**config.mk**
```make
export PLATFORM = ihp-sg13g2
export DESIGN_NAME = seq_mul_z
export DESIGN_NICKNAME = d
export VERILOG_FILES = /design/src/rtl/seq_mul_z.sv
export SDC_FILE = /design/constraint.sdc
export NUM_CORES = 1
export LEC_CHECK = 0
export CORE_MARGIN = 20
export CORE_UTILIZATION = 30
export CTS_CLUSTER_DIAMETER = 200
export DETAILED_ROUTE_END_ITERATION = 16
export DONT_BUFFER_PORTS = 1
export PLACE_DENSITY = 0.54
export SYNTH_ARGS = -nofsm -noshare
export SYNTH_HDL_FRONTEND = slang
export SYNTH_SLANG_ARGS = --single-unit
```
**constraint.sdc**
```tcl
create_clock -name clk -period 2.25 [get_ports clk]
set_clock_uncertainty 0.15 [all_clocks]
set_input_delay 0.675 -clock clk [delete_from_list [all_inputs] [get_ports clk]]
set_output_delay 0.675 -clock clk [all_outputs]
set_load 0.01 [all_outputs]
```
**src/rtl/seq_mul_z.sv**
```systemverilog
// ---------------------------------------------------------------------------
// seq_mul_z
//
// Iterative shift-add multiplier. It multiplies two unsigned (DW+1)-bit
// operands and produces a (2*DW+2)-bit product. The work takes DW+1 clock
// iterations. A new product is announced with a one-cycle z_valid pulse,
// which drives the enable of the downstream seek_cd block.
//
// Ports
//   clk      in   1        system clock, rising edge
//   reset    in   1        asynchronous reset, active low
//   start    in   1        begin a multiply (sampled only while idle)
//   a        in   DW+1     multiplicand, unsigned, captured on acceptance
//   b        in   DW+1     multiplier, unsigned, captured on acceptance
//   abort    in   1        synchronous cancel of an in-flight multiply
//   busy     out  1        high while an iteration sequence is running
//   z        out  2*DW+2   product, held until the next completion
//   z_valid  out  1        one-cycle pulse marking a new z
// ---------------------------------------------------------------------------
module seq_mul_z #(
    parameter int DW = 32
) (
    input  logic              clk,
    input  logic              reset,
    input  logic              start,
    input  logic [DW:0]       a,
    input  logic [DW:0]       b,
    input  logic              abort,
    output logic              busy,
    output logic [2*DW+1:0]   z,
    output logic              z_valid
);

    localparam int PW = 2 * DW + 2;      // product / accumulator width
    localparam int CW = $clog2(DW + 2);  // iteration counter width

    localparam logic [0:0] IDLE = 1'b0;
    localparam logic [0:0] BUSY = 1'b1;

    logic [0:0]    state_reg,   state_next;
    logic [CW-1:0] cnt_reg,     cnt_next;
    logic [PW-1:0] mcand_reg,   mcand_next;
    logic [DW:0]   mplier_reg,  mplier_next;
    logic [PW-1:0] acc_reg,     acc_next;
    logic [PW-1:0] z_reg,       z_next;
    logic          z_valid_reg, z_valid_next;

    // The partial product for this iteration is the shifted multiplicand,
    // gated by the current low bit of the multiplier.
    logic [PW-1:0] addend;
    logic [PW-1:0] acc_sum;
    logic          last_iter;

    generate
        for (genvar gi = 0; gi < PW; gi++) begin : g_addend
            assign addend[gi] = mcand_reg[gi] & mplier_reg[0];
        end
    endgenerate

    // The largest product fits in PW bits, so no carry-out is kept.
    assign acc_sum   = acc_reg + addend;
    assign last_iter = (cnt_reg == CW'(DW));

    always_comb begin
        state_next   = state_reg;
        cnt_next     = cnt_reg;
        mcand_next   = mcand_reg;
        mplier_next  = mplier_reg;
        acc_next     = acc_reg;
        z_next       = z_reg;
        z_valid_next = 1'b0;  // pulse: cleared on every edge unless set below

        case (state_reg)
            IDLE: begin
                // start takes priority over abort here; abort does nothing in IDLE.
                if (start) begin
                    mcand_next  = {{(PW - DW - 1){1'b0}}, a};
                    mplier_next = b;
                    acc_next    = '0;
                    cnt_next    = '0;
                    state_next  = BUSY;
                end
            end
            BUSY: begin
                if (abort) begin
                    // Even on the final iteration, abort drops the result.
                    // z keeps its old value.
                    state_next = IDLE;
                end else begin
                    acc_next    = acc_sum;
                    mcand_next  = mcand_reg << 1;
                    mplier_next = mplier_reg >> 1;
                    cnt_next    = cnt_reg + CW'(1);
                    if (last_iter) begin
                        z_next       = acc_sum;
                        z_valid_next = 1'b1;
                        state_next   = IDLE;
                    end
                end
            end
            default: begin
                state_next = IDLE;
            end
        endcase
    end

    always_ff @(posedge clk or negedge reset) begin
        if (!reset) begin
            state_reg   <= IDLE;
            cnt_reg     <= '0;
            mcand_reg   <= '0;
            mplier_reg  <= '0;
            acc_reg     <= '0;
            z_reg       <= '0;
            z_valid_reg <= 1'b0;
        end else begin
            state_reg   <= state_next;
            cnt_reg     <= cnt_next;
            mcand_reg   <= mcand_next;
            mplier_reg  <= mplier_next;
            acc_reg     <= acc_next;
            z_reg       <= z_next;
            z_valid_reg <= z_valid_next;
        end
    end

    assign busy    = (state_reg == BUSY);
    assign z       = z_reg;
    assign z_valid = z_valid_reg;

endmodule

```
Yosys cells after proc, flatten, opt, wreduce, memory -nomap -nowiden
Index checks and enable logic that the tools add are counted.

Flip-flop bits (word level): 239. Input bits: 70. Output and inout port bits: 68.

Add/subtract/negate cells: 2. Bitwise gates (word level): 68. Equality and inequality tests: 3. Mux-type cells: 19. Reductions and logical operators: 2.

Operator list (number): 66-bit 2-to-1 mux (4); 66-bit case mux with 2 select lines (2); 66-bit adder (1); 1-bit bitwise AND (66); 33-bit 2-to-1 mux (2); 33-bit case mux with 2 select lines (1); 6-bit 2-to-1 mux (2); 6-bit case mux with 2 select lines (1); 6-bit by 1-bit adder with 6-bit output (second input constant) (1); 6-bit == test (second input constant) (1); 1-bit 2-to-1 mux (6); 2-bit inequality test (second input constant) (2); 3-bit AND reduction (1); 1-bit inverter (2); 1-bit case mux with 2 select lines (1); 2-bit AND reduction (1).

Longest topological paths before layout
Gate-level depths: netlist of run 1.

Depth after elaboration: 4. Depth in mapped cells: 19. Mapped depth without buffers: 13.

Worst setup path after synthesis of run 1
OpenSTA, ideal clock, no wires.

Path kind: register -> register. Start point: register acc_reg[4]. End point: register acc_reg[46]. Cell stages (with the launch flop): 17. Slack: -0.111 ns. Library setup time: 0.118 ns. Data arrival time: 2.093 ns. Clock period less this slack: 2.361 ns. Cells stage by stage: dfrbpq_1 -> buf_4 -> and2_1 -> nor4_2 -> and4_1 -> nor3_2 -> a221oi_1 -> a221oi_1 -> o21ai_1 -> a221oi_1 -> o21ai_1 -> buf_2 -> nand4_1 -> nand3_1 -> buf_4 -> mux2_1 -> mux2_1.

Word-level cells in the longest chain between the ends: 3.

RTL lines: start: declaration (line 44) `logic [PW-1:0] acc_reg, acc_next;`; start signal: assignment (line 121) `acc_reg <= acc_next;`; 66-bit adder (line 61) `assign acc_sum = acc_reg + addend;`; 66-bit 2-to-1 mux (line 85) `if (abort) begin`; 66-bit case mux with 2 select lines (line 73) `case (state_reg)`.

No other way between the ends. The select of a mux whose other input is x is not followed. A chain may end at the register's enable or synchronous reset.

Worst setup path after layout of run 1
Start point: register mplier_reg[0]. End point: register acc_reg[57].

Word-level cells in the longest chain between the ends: 4.

RTL lines: start: declaration (line 43) `logic [DW:0] mplier_reg, mplier_next;`; start signal: assignment (line 120) `mplier_reg <= mplier_next;`; 1-bit bitwise AND (line 56) `assign addend[gi] = mcand_reg[gi] & mplier_reg[0];`; 66-bit adder (*) (line 61); 66-bit 2-to-1 mux (*) (line 85); 66-bit case mux with 2 select lines (*) (line 73).

Every way passes the cells marked *; elsewhere a longest branch is shown, timed or not. The select of a mux whose other input is x is not followed.

==> flow_metrics.py, run 1 <==
metrics = {
    "run_status": {
        "status": "finished, violations left",
        "violations": "setup timing",
    },
    "synthesis": {
        "synthesis.nets": 2461,
        "yosysWarningCount": 1,
        "synth_top_area_share_pct": 36.8,
        "synthDominantAreaCellType": "sg13g2_dfrbpq_1",
        "synth_mux_area_share_pct": 1.14,
        "synth_compound_gate_area_share_pct": 22.3,
        "post_synth_num_cell_types": 34,
        "synthTopCellsByArea": "sg13g2_dfrbpq_1 (37%), sg13g2_o21ai_1 (11%), sg13g2_nand2_1 (7.5%), sg13g2_a21oi_1 (4.4%), sg13g2_buf_1 (4.3%)",
        "synth_simple_gate_area_share_pct": 23.4,
        "post_synth_xor_area_fraction_pct": 6.76,
        "synth_top_cells_by_count": "sg13g2_o21ai_1 (390), sg13g2_nand2_1 (330), sg13g2_dfrbpq_1 (239)",
        "post_synth_inst_count": 2391,
        "dominant_cell_by_count_in_the_synthesized_netlist": "sg13g2_o21ai_1",
        "synth_flop_cell": "sg13g2_dfrbpq_1",
        "largest_family_of_logic_cells_by_synthesized_area": "simple AND/OR/NAND/NOR gates",
        "ys_seq_elements": 239,
        "synth.cell_area_sq_mm": 0.0318,
        "synth_seq_area_share_pct": 36.8,
        "post_synth.cell_area_avg_sq_um": 13.3,
    },
    "detailed_routing": {
        "drt_first_pass_iters": 4,
        "antenna_violating_nets_remaining": 0,
        "metal4RoutedLength_um": 2190,
        "drt_iter0_drcs": 947,
        "routed_wire_length_per_instance_um": 26.5,
        "detail_route.wirelength_um": 75700,
        "top_routing_layer_in_use": "Metal5",
        "detailroute.via_count": 17600,
        "drc_errors": 0,
        "drt-metal2-wl_um": 38700,
        "post_drt_via_cell_ratio": 6.15,
        "detailroute.wirelength.metal3_um": 34700,
    },
    "power_and_ir_drop": {
        "power_density_mw_per_mm2": 385,
        "vdd_ir_drop_max_mv": 7.43,
        "p_total_mw": 14.5,
        "total_leakage_power_nw": 4370,
    },
    "floorplan": {
        "design.core.area_sq_mm": 0.104,
        "tapCellCount": 0,
        "die-height_um": 366,
        "fp.dieArea_sq_mm": 0.134,
        "io-pin-count": 138,
        "floorplan.initialDensity_pct": 30.5,
        "fp.dieW_um": 366,
        "standard_cell_rows": 85,
    },
    "sta": {
        "post-route-min-period_ns": 2.56,
        "timing_hold_violations_final": 0,
        "whs_ns": 0.133,
        "rsz0062_at_grt": "yes",
        "max_freq_ghz": 0.390,
        "post_route_fraction_of_the_period_consumed_by_the_critical_path_pct": 114,
        "slew_headroom_pct": 84.8,
        "max_fanout_violation_count": 0,
        "timing.final.setup_violations": 66,
        "setup_slack_ns": -0.314,
        "tightestPinTransition_ns": 0.382,
        "setup_total_negative_slack_ns": -11.57,
        "slew_viol_final": 0,
    },
    "cells_and_area": {
        "antenna-diode-count": 0,
        "area_growth_syn_to_layout_pct": 18.1,
        "nFillCells": 6812,
        "final_design_area_no_fill_sq_mm": 0.0376,
        "drive_above_1_share_pct": 9.34,
        "finalNetCount": 2929,
        "layout.area.seq_sq_mm": 0.0117,
        "multiInputGateArea_sq_mm": 0.0173,
    },
    "setup_path": {
        "crit_path_frequent_cell": "sg13g2_o21ai_1",
        "crit_fanout": 8,
        "worstSetupPathType": "reg -> reg",
        "timing.critical_path.slowest_cell_delay_ns": 0.20,
        "timing.critical_path.from_type": "flip-flop",
        "path_buf_inv": 6,
        "critical-path-top-delay-family": "compound AO/OA/AOI/OAI gates",
        "crit_chain": "buf_8 -> buf_16 -> buf_16 -> buf_8 -> o21ai_1 -> nand3_1 -> o21ai_1 -> and4_1 -> buf_2 -> a221oi_1 -> a21o_2 -> buf_2 -> a21oi_2 -> o21ai_1 -> a21oi_2 -> mux2_1 -> nand2b_1 -> o21ai_1 -> nor2b_1",
        "critPathCaptureType": "flip-flop",
        "required_ns": 2.24,
        "crit_slowest_cell": "sg13g2_dfrbpq_2",
        "cp_data_arrival_time_ns": 2.56,
    },
    "cts": {
        "post_cts_hold_fix_bufs": 0,
        "numCtsBuffers": 39,
        "htree_depth": 3,
        "clk-insertion-delay-late_ns": 0.28,
        "clkTransAtPathRegs_ns": 0.02,
        "tritoncts_num_sinks": 239,
        "root_buffer": "sg13g2_buf_16",
        "max-clock-path-buffers": 3,
        "tritoncts": "built",
    },
    "run": {
        "maxCapViolCount": 0,
    },
    "global_route": {
        "first_global_vias": 17700,
        "grt_first_pass_wirelength_um": 117000,
        "groute.usage.overall_pct": 7.27,
        "grt_overflow_total": 0,
        "grt_antenna_before_repair": 0,
        "grt_max_degree": 240,
    },
    "worst_hold_path": {
        "holdCritPathClass": "reg -> reg",
    },
    "placed_design": {
        "finalWeightedCongestion": 0.534,
        "detailedPlacementHpwl_um": 58100,
        "placement.cell_area_sq_mm": 0.0344,
        "placement.io_buffers": 0,
    },
}
-- report_power, final --
| part | switching (mW) | internal (mW) |
|---|---|---|
| registers | 0.326 | 6.49 |
| logic | 1.99 | 1.60 |
| clock network | 1.40 | 2.65 |
-- routing by layer --
| layer | vias up | GRT usage, % |
|---|---|---|
| Metal4 | 8 | 0.0412 |
| Metal5 | - | 0.0537 |
| Metal1 | 9178 | - |
| Metal2 | 8042 | 17.4 |
| Metal3 | 363 | 12.1 |
-- per-stage QoR --
step | util [%] | setup slack [ns] | instances
2_1_floorplan | - | -0.0814 | 2391
3_3_place_gp | 33.0 | -0.419 | 2752
3_5_place_dp | 33.0 | -0.434 | 2752
4_1_cts | 35.4 | -0.348 | 2846
5_1_grt | 36.0 | -0.524 | 2860
6_report | 36.0 | -0.314 | 2860
-- what timing repair did --
item,4_1_cts,5_1_grt
endpoints found under the setup margin,85,99
endpoints found under the hold margin,0,0
setup buffers,53,35
gates resized for setup,63,90
cloned,0,0
pin swaps,77,105
-- cells in the final DEF (no fill, tap or decap), types with 5 or more instances in the layout --
master             n
sg13g2_xnor2_1    81
sg13g2_nand2_1   323
sg13g2_nand2b_1   23
sg13g2_a21oi_1   132
sg13g2_mux2_1     20
sg13g2_dfrbpq_1  222
sg13g2_buf_8      30
sg13g2_a221oi_1   17
sg13g2_and4_1      5
sg13g2_inv_1      90
sg13g2_nand2_2     7
sg13g2_o21ai_1   390
sg13g2_and3_1     15
sg13g2_or2_1      45
sg13g2_xor2_1     67
sg13g2_nand4_1    26
sg13g2_nand3_1    72
sg13g2_buf_1     572
sg13g2_nor3_1     26
sg13g2_dfrbpq_2   17
sg13g2_a21oi_2    23
sg13g2_nor2_1     80
sg13g2_a21o_1     56
sg13g2_buf_4       7
sg13g2_nor2_2     12
sg13g2_nand3b_1   12
sg13g2_buf_16     46
sg13g2_and2_1     60
sg13g2_a22oi_1   108
sg13g2_nor2b_1   143
sg13g2_nor3_2     12
sg13g2_buf_2     101
-- tightest hold or removal path: stages (launching register included) --
cell	delay, ns
sg13g2_dfrbpq_1	0.18
sg13g2_nand2_1	0.04
sg13g2_o21ai_1	0.04
-- final timing paths --
check                         startpoint            end  slack [ns]  depth (start not counted)
min                        mplier_reg[1]  mplier_reg[1]        0.13                          2
min reg2reg                mplier_reg[1]  mplier_reg[1]        0.13                          2
max                        mplier_reg[0]    acc_reg[57]       -0.31                         19
max reg2reg                mplier_reg[0]    acc_reg[57]       -0.31                         19
min in group asynchronous          reset  mcand_reg[55]        0.45                          0
max in group asynchronous          reset    acc_reg[27]        1.27                          0
-- kinds of logic after synthesis --
group | Yosys count
AND/OR/NAND/NOR | 878
multiplexers | 20
buffers and inverters | 379
XOR/XNOR | 148
flip-flops | 239
AO/OA/AOI/OAI | 727
-- final cells by class --
cell class,count,area share [%]
repair buffers,715,16.3
inverters,91,1.34
clock buffers,41,4.95
multi-input cells,1773,46.2
clock inverters,1,0.0145
flip-flops and latches,239,31.3
Note: power is estimated with default switching activity, not from simulation.
==> run 2, diff against run 1 <==
--- a/config.mk
+++ b/config.mk
@@ -5,11 +5,14 @@
 export SDC_FILE = /design/constraint.sdc
 export NUM_CORES = 1
 export LEC_CHECK = 0
+export CORE_ASPECT_RATIO = 0.9
 export CORE_MARGIN = 20
 export CORE_UTILIZATION = 30
+export CTS_BUF_LIST = sg13g2_buf_8
 export CTS_CLUSTER_DIAMETER = 200
 export DETAILED_ROUTE_END_ITERATION = 16
 export DONT_BUFFER_PORTS = 1
+export GPL_TIMING_DRIVEN = 0
 export PLACE_DENSITY = 0.54
 export SYNTH_ARGS = -nofsm -noshare
 export SYNTH_HDL_FRONTEND = slang
==> flow_metrics.py, run 2 (synthesis gave the netlist of run 1 again) <==
metrics = {
    "run_status": {
        "status": "finished, violations left",
        "violations": "setup timing",
    },
    "setup_path": {
        "setup.reg_to_reg.worst_slack_ns": -0.73,
        "timing.critical_path.from_type": "flip-flop",
        "rr_worst_depth": 25,
        "crit_fanout": 7,
        "timing.rr.end": "z[63]",
        "cp_data_arrival_time_ns": 3.00,
        "required_ns": 2.27,
        "r2r-start": "mplier_reg[0]",
        "critPathCaptureType": "flip-flop",
        "worstSetupPathType": "reg -> reg",
    },
    "worst_hold_path": {
        "holdCritPathClass": "reg -> reg",
        "hold-path-cell-count": 2,
        "hold_path_startpoint": "mplier_reg[4]",
        "hold_path_end": "mplier_reg[4]",
    },
    "global_route": {
        "grt_overflow_total": 0,
        "first_global_vias": 18200,
        "grt_antenna_before_repair": 0,
        "grt_first_pass_wirelength_um": 143000,
        "groute.usage.overall_pct": 9.41,
        "grt_max_degree": 240,
    },
    "detailed_routing": {
        "drc_errors": 0,
        "detail_route.wirelength_um": 99800,
        "detailroute.via_count": 18600,
        "drt_first_pass_iters": 5,
        "drt_iter0_drcs": 1366,
        "routed_wire_length_per_instance_um": 35.9,
        "antenna_violating_nets_remaining": 0,
        "post_drt_via_cell_ratio": 6.68,
    },
    "sta": {
        "tightestPinTransition_ns": 0.451,
        "post-route-min-period_ns": 2.98,
        "max_freq_ghz": 0.335,
        "slew_headroom_pct": 82.0,
        "timing.final.setup_violations": 128,
        "slew_viol_final": 0,
        "setup_slack_ns": -0.731,
        "post_route_fraction_of_the_period_consumed_by_the_critical_path_pct": 132,
        "rsz0062_at_grt": "yes",
        "whs_ns": 0.133,
        "timing_hold_violations_final": 0,
        "max_fanout_violation_count": 0,
    },
    "placed_design": {
        "finalWeightedCongestion": 0.492,
        "post-place-cells": 2586,
        "detailedPlacementHpwl_um": 76300,
        "placement.cell_area_sq_mm": 0.0332,
        "placement.io_buffers": 0,
    },
    "floorplan": {
        "fp.dieArea_sq_mm": 0.134,
        "design.core.area_sq_mm": 0.105,
        "tapCellCount": 0,
        "floorplan.initialDensity_pct": 30.3,
        "io-pin-count": 138,
        "standard_cell_rows": 81,
        "fp.dieW_um": 383,
        "die-height_um": 349,
    },
    "cells_and_area": {
        "final_design_area_no_fill_sq_mm": 0.0385,
        "post-route-util_pct": 36.7,
        "finalNetCount": 2848,
        "layout_common_cells": "sg13g2_buf_1 (390), sg13g2_o21ai_1 (390), sg13g2_nand2_1 (281)",
        "area_growth_syn_to_layout_pct": 21.2,
        "layoutNonFillerInstCount": 2779,
        "nFillCells": 6803,
        "drive_above_1_share_pct": 14.1,
        "antenna-diode-count": 0,
    },
    "cts": {
        "htree_depth": 3,
        "post_cts_hold_fix_bufs": 0,
        "tritoncts": "built",
        "max-clock-path-buffers": 3,
        "numCtsBuffers": 39,
        "root_buffer": "sg13g2_buf_8",
        "clk-insertion-delay-late_ns": 0.31,
        "clkTransAtPathRegs_ns": 0.04,
        "tritoncts_num_sinks": 239,
    },
    "run": {
        "maxCapViolCount": 0,
    },
    "power_and_ir_drop": {
        "total_leakage_power_nw": 4380,
        "power_density_mw_per_mm2": 384,
        "vdd_ir_drop_max_mv": 8.36,
    },
}
==> run 2: cell count changes in the layout (fill, tap and decap cells not counted), moves of 32 or more <==
cell	change
sg13g2_nand2_2	+42
sg13g2_buf_4	+32
sg13g2_nand2_1	-42
sg13g2_buf_8	+40
sg13g2_buf_1	-182
==> run 2: critical path, stage by stage (launching register included) <==
cell and delay (ns):
sg13g2_dfrbpq_2 0.23, sg13g2_buf_16 0.09, sg13g2_buf_16 0.07, sg13g2_buf_16 0.07, sg13g2_buf_16 0.07, sg13g2_buf_16 0.07, sg13g2_buf_16 0.07, sg13g2_buf_16 0.07
sg13g2_buf_16 0.07, sg13g2_buf_16 0.08, sg13g2_buf_16 0.07, sg13g2_buf_16 0.08, sg13g2_buf_16 0.07, sg13g2_buf_16 0.07, sg13g2_buf_16 0.07, sg13g2_buf_16 0.07
sg13g2_buf_16 0.07, sg13g2_o21ai_1 0.06, sg13g2_o21ai_1 0.13, sg13g2_a22oi_1 0.25, sg13g2_a21oi_2 0.17, sg13g2_nor2_2 0.14, sg13g2_nor3_2 0.06, sg13g2_nor4_2 0.16
sg13g2_xnor2_1 0.22, sg13g2_o21ai_1 0.09
==> run 2: repair_timing <==
| action | 4_1_cts | 5_1_grt |
|---|---|---|
| hold endpoints to repair | 0 | 0 |
| gates cloned | 0 | 0 |
| resized for setup | 322 | 92 |
| setup buffers | 116 | 48 |
| setup endpoints to repair | 211 | 189 |
| pin swaps | 115 | 105 |
==> run 2: per-stage QoR <==
step | TNS (ns) | setup slack, ns | power (mW)
after global placement | -143.49 | -1.34 | 10.0
after global routing | -87.98 | -0.839 | 15.3
after CTS | -70.00 | -0.640 | 14.4
after detailed placement | -599.78 | -5.27 | 10.4
after floorplan | -0.0844 | -0.0814 | 9.00
final | -71.20 | -0.731 | 14.8
==> run 2: cell type report <==
class | count | area [sq um] | area share [%]
multi-input combinational | 1773 | 17500 | 45.4
sequential | 239 | 11700 | 30.4
timing repair buffer | 353 | 4680 | 12.2
buffer | 281 | 3170 | 8.23
clock buffer | 41 | 967 | 2.51
inverter | 91 | 508 | 1.32
clock inverter | 1 | 5.44 | 0.0141
==> run 2: worst max path at each step <==
stage                   from          end  slack (ns)  cells past startpoint
2_1_floorplan   mcand_reg[1]  acc_reg[46]       -0.08                     16
3_3_place_gp   mplier_reg[0]        z[23]       -1.34                     17
3_5_place_dp   mplier_reg[0]         z[0]       -5.27                     31
4_1_cts        mplier_reg[0]        z[32]       -0.64                     29
5_1_grt        mplier_reg[0]  acc_reg[62]       -0.84                     23
6_report       mplier_reg[0]        z[63]       -0.73                     25
==> run 2: metal layers <==
layer | part of all wire [%] | GRT usage [%] | wire length, um
Metal5 | 0.41 | 0.0732 | 410
Metal4 | 5.9 | 0.295 | 5910
Metal2 | 47 | 21.5 | 46600
Metal3 | 47 | 16.3 | 46900
==> run 2: where the power goes <==
part,internal (mW),switching (mW),total (mW)
Clock,1.35,1.21,2.56
Combinational,2.73,2.89,5.62
Sequential,6.45,0.144,6.60
Total,10.5,4.24,14.8
==> run 3, diff against run 2 <==
--- a/config.mk
+++ b/config.mk
@@ -5,6 +5,7 @@
 export SDC_FILE = /design/constraint.sdc
 export NUM_CORES = 1
 export LEC_CHECK = 0
+export ABC_AREA = 1
 export CORE_ASPECT_RATIO = 0.9
 export CORE_MARGIN = 20
 export CORE_UTILIZATION = 30
@@ -13,7 +14,7 @@
 export DETAILED_ROUTE_END_ITERATION = 16
 export DONT_BUFFER_PORTS = 1
 export GPL_TIMING_DRIVEN = 0
-export PLACE_DENSITY = 0.54
+export PLACE_DENSITY = 0.55
 export SYNTH_ARGS = -nofsm -noshare
 export SYNTH_HDL_FRONTEND = slang
 export SYNTH_SLANG_ARGS = --single-unit
==> flow_metrics.py, run 3 <==
metrics = {
    "power_and_ir_drop": {
        "power.share.combinational_pct": 31.8,
        "power_density_mw_per_mm2": 484,
        "power.sequential.fraction_pct": 50.1,
        "vdd_ir_drop_max_mv": 6.72,
        "total_leakage_power_nw": 3430,
        "p_total_mw": 13.8,
        "p_sw_mw": 4.00,
        "switching_share_pct": 28.9,
        "internal_dissipation_mw": 9.84,
        "p_clk_share_pct": 18.1,
    },
    "sta": {
        "timing_hold_violations_final": 0,
        "whs_ns": 0.140,
        "max_freq_ghz": 0.306,
        "setup_slack_ns": -1.02,
        "max_fanout_violation_count": 0,
        "slew_viol_final": 0,
        "tightestPinTransition_ns": 0.367,
        "slew_headroom_pct": 85.4,
        "post_route_fraction_of_the_period_consumed_by_the_critical_path_pct": 145,
        "rsz0062_at_grt": "yes",
        "timing.final.setup_violations": 102,
        "post-route-min-period_ns": 3.27,
    },
    "synthesis": {
        "synth.cell_area_sq_mm": 0.0248,
        "synth_seq_area_share_pct": 47.2,
        "synth_top_cells_by_count": "sg13g2_inv_1 (253), sg13g2_dfrbpq_1 (239), sg13g2_nand2_1 (222)",
        "dominant_cell_by_count_in_the_synthesized_netlist": "sg13g2_inv_1",
        "ys_seq_elements": 239,
        "synth_flop_cell": "sg13g2_dfrbpq_1",
        "synth_top_area_share_pct": 47.2,
        "synthTopCellsByArea": "sg13g2_dfrbpq_1 (47%), sg13g2_o21ai_1 (7.8%), sg13g2_a21oi_1 (7.6%), sg13g2_nand2_1 (6.5%), sg13g2_nor2_1 (5.6%)",
        "post_synth.cell_area_avg_sq_um": 14.0,
        "post_synth_inst_count": 1772,
        "synthesis.nets": 1842,
        "yosysWarningCount": 1,
        "post_synth_num_cell_types": 30,
        "synthDominantAreaCellType": "sg13g2_dfrbpq_1",
    },
    "global_route": {
        "grt_max_degree": 240,
        "groute.usage.overall_pct": 7.77,
        "first_global_vias": 13200,
        "grt_first_pass_wirelength_um": 96200,
        "grt_overflow_total": 0,
        "grt_antenna_before_repair": 0,
    },
    "detailed_routing": {
        "drc_errors": 0,
        "routed_wire_length_per_instance_um": 30.6,
        "detail_route.wirelength_um": 62900,
        "detailroute.via_count": 12400,
        "metal4RoutedLength_um": 1680,
        "top_routing_layer_in_use": "Metal5",
        "post_drt_via_cell_ratio": 6.04,
        "detailroute.wirelength.metal3_um": 29900,
        "drt_first_pass_iters": 4,
        "antenna_violating_nets_remaining": 0,
        "drt-metal2-wl_um": 31300,
        "drt_iter0_drcs": 677,
    },
    "cells_and_area": {
        "antenna-diode-count": 0,
        "layoutNonFillerInstCount": 2054,
        "multiInputGateArea_sq_mm": 0.0113,
        "finalNetCount": 2123,
        "layout_commonest_cell": "sg13g2_inv_1",
        "layout_common_cells": "sg13g2_inv_1 (248), sg13g2_dfrbpq_1 (237), sg13g2_buf_1 (233)",
        "layout.area.seq_sq_mm": 0.0117,
        "drive_above_1_share_pct": 14.7,
        "nFillCells": 5292,
        "area_growth_syn_to_layout_pct": 15.2,
    },
    "setup_path": {
        "critPathCaptureType": "flip-flop",
        "crit_path_frequent_cell": "sg13g2_buf_1",
        "cp_data_arrival_time_ns": 3.28,
        "rr_worst_depth": 36,
        "crit_slowest_cell": "sg13g2_dfrbpq_2",
        "crit_fanout": 7,
        "timing.critical_path.from_type": "flip-flop",
        "timing.critical_path.slowest_cell_delay_ns": 0.20,
        "required_ns": 2.27,
        "worstSetupPathType": "reg -> reg",
    },
    "run": {
        "maxCapViolCount": 0,
    },
    "cts": {
        "clkTransAtPathRegs_ns": 0.04,
        "clk-insertion-delay-late_ns": 0.30,
        "numCtsBuffers": 39,
        "htree_depth": 3,
        "tritoncts": "built",
        "root_buffer": "sg13g2_buf_8",
        "tritoncts_num_sinks": 239,
        "max-clock-path-buffers": 3,
    },
    "floorplan": {
        "fp.dieArea_sq_mm": 0.107,
        "io-pin-count": 138,
        "tapCellCount": 0,
        "standard_cell_rows": 71,
        "die-height_um": 313,
        "floorplan.initialDensity_pct": 30.5,
        "fp.dieW_um": 343,
        "design.core.area_sq_mm": 0.0813,
    },
    "placed_design": {
        "detailedPlacementHpwl_um": 46900,
        "finalWeightedCongestion": 0.492,
        "placement.io_buffers": 0,
        "post-place-cells": 1848,
    },
    "worst_hold_path": {
        "holdCritPathClass": "reg -> reg",
        "hold-path-cell-count": 2,
    },
    "run_status": {
        "status": "finished, violations left",
        "violations": "setup timing",
    },
}
[run 3: changes by cell type after synthesis, moves of 93 or more]
cell,previous run,this run
sg13g2_nor2_1,92,192
sg13g2_inv_1,90,253
sg13g2_nor2b_1,145,8
sg13g2_a22oi_1,108,0
sg13g2_nand2_2,0,93
sg13g2_o21ai_1,390,214
sg13g2_nand2_1,330,222
sg13g2_buf_1,189,56
[run 3: cells by family (layout without fill, tap and decap cells)]
logic type	count (synthesis)	count (layout)	share of synthesized area (%)
multiplexers	24	24	1.76
XOR/XNOR	60	60	3.51
AND/OR/NAND/NOR	688	688	22.9
buffers and inverters	331	613	8.76
AO/OA/AOI/OAI	430	430	15.9
flip-flops	239	239	47.2
[run 3: routing by layer]
layer   vias to the layer above  track usage (%)
Metal1                     6432                -
Metal3                      249             13.3
Metal5                        -                0
Metal2                     5729             17.8
Metal4                        2            0.406
[run 3: per-stage QoR]
stage / worst slack [ns] / util (%) / instance area, sq um / TNS (ns)
after global placement: -0.916 / 30.6 / 24900 / -48.94
after CTS: -0.751 / 35.3 / 28700 / -45.37
after floorplan: -0.315 / - / 24900 / -9.62
after global routing: -1.13 / 35.2 / 28600 / -78.54
final: -1.02 / 35.2 / 28600 / -59.61
after detailed placement: -2.31 / 31.3 / 25400 / -205.47
[run 3: cell type report]
| class | count | area share [%] |
|---|---|---|
| plain buffers | 75 | 3.31 |
| clock buffers | 41 | 3.38 |
| clock inverters | 1 | 0.0190 |
| inverters | 256 | 5.01 |
| multi-input cells | 1202 | 39.6 |
| flip-flops and latches | 239 | 41.0 |
| repair buffers | 240 | 7.75 |
[run 3: critical path: cells and delay by family (launching register included)]
kind	cells	cell delay (ns)
AO/OA/AOI/OAI	2	0.26
AND/OR/NAND/NOR	1	0.10
XOR/XNOR	1	0.13
buffers and inverters	32	2.29
flip-flops	1	0.20
[run 3: power groups by stage]
stage                     logic, mW  clock network, mW  registers, mW
after floorplan                2.37                  0           6.91
after global placement         3.10                  0           6.99
after detailed placement       3.28                  0           7.00
after CTS                      4.32               2.53           6.94
after global routing           4.84               2.69           7.00
final                          4.40               2.50           6.94
[run 3: repair_timing]
item / in CTS / in global routing
setup endpoints to repair: 200 / 190
gates resized for setup: 125 / 42
setup buffers: 287 / 51
pin swaps: 45 / 35
hold buffers: 0 / 0
gates cloned: 0 / 0
[run 3: path summary, 6_finish.rpt]
path | start | endpoint | slack (ns)
hold reg to reg | mplier_reg[28] | mplier_reg[28] | 0.14
min in group asynchronous | reset | mplier_reg[17] | 0.37
setup / recovery | mplier_reg[0] | acc_reg[4] | -1.02
max in group asynchronous | reset | z[32] | 1.30
setup reg to reg | mplier_reg[0] | acc_reg[4] | -1.02
hold / removal | mplier_reg[28] | mplier_reg[28] | 0.14
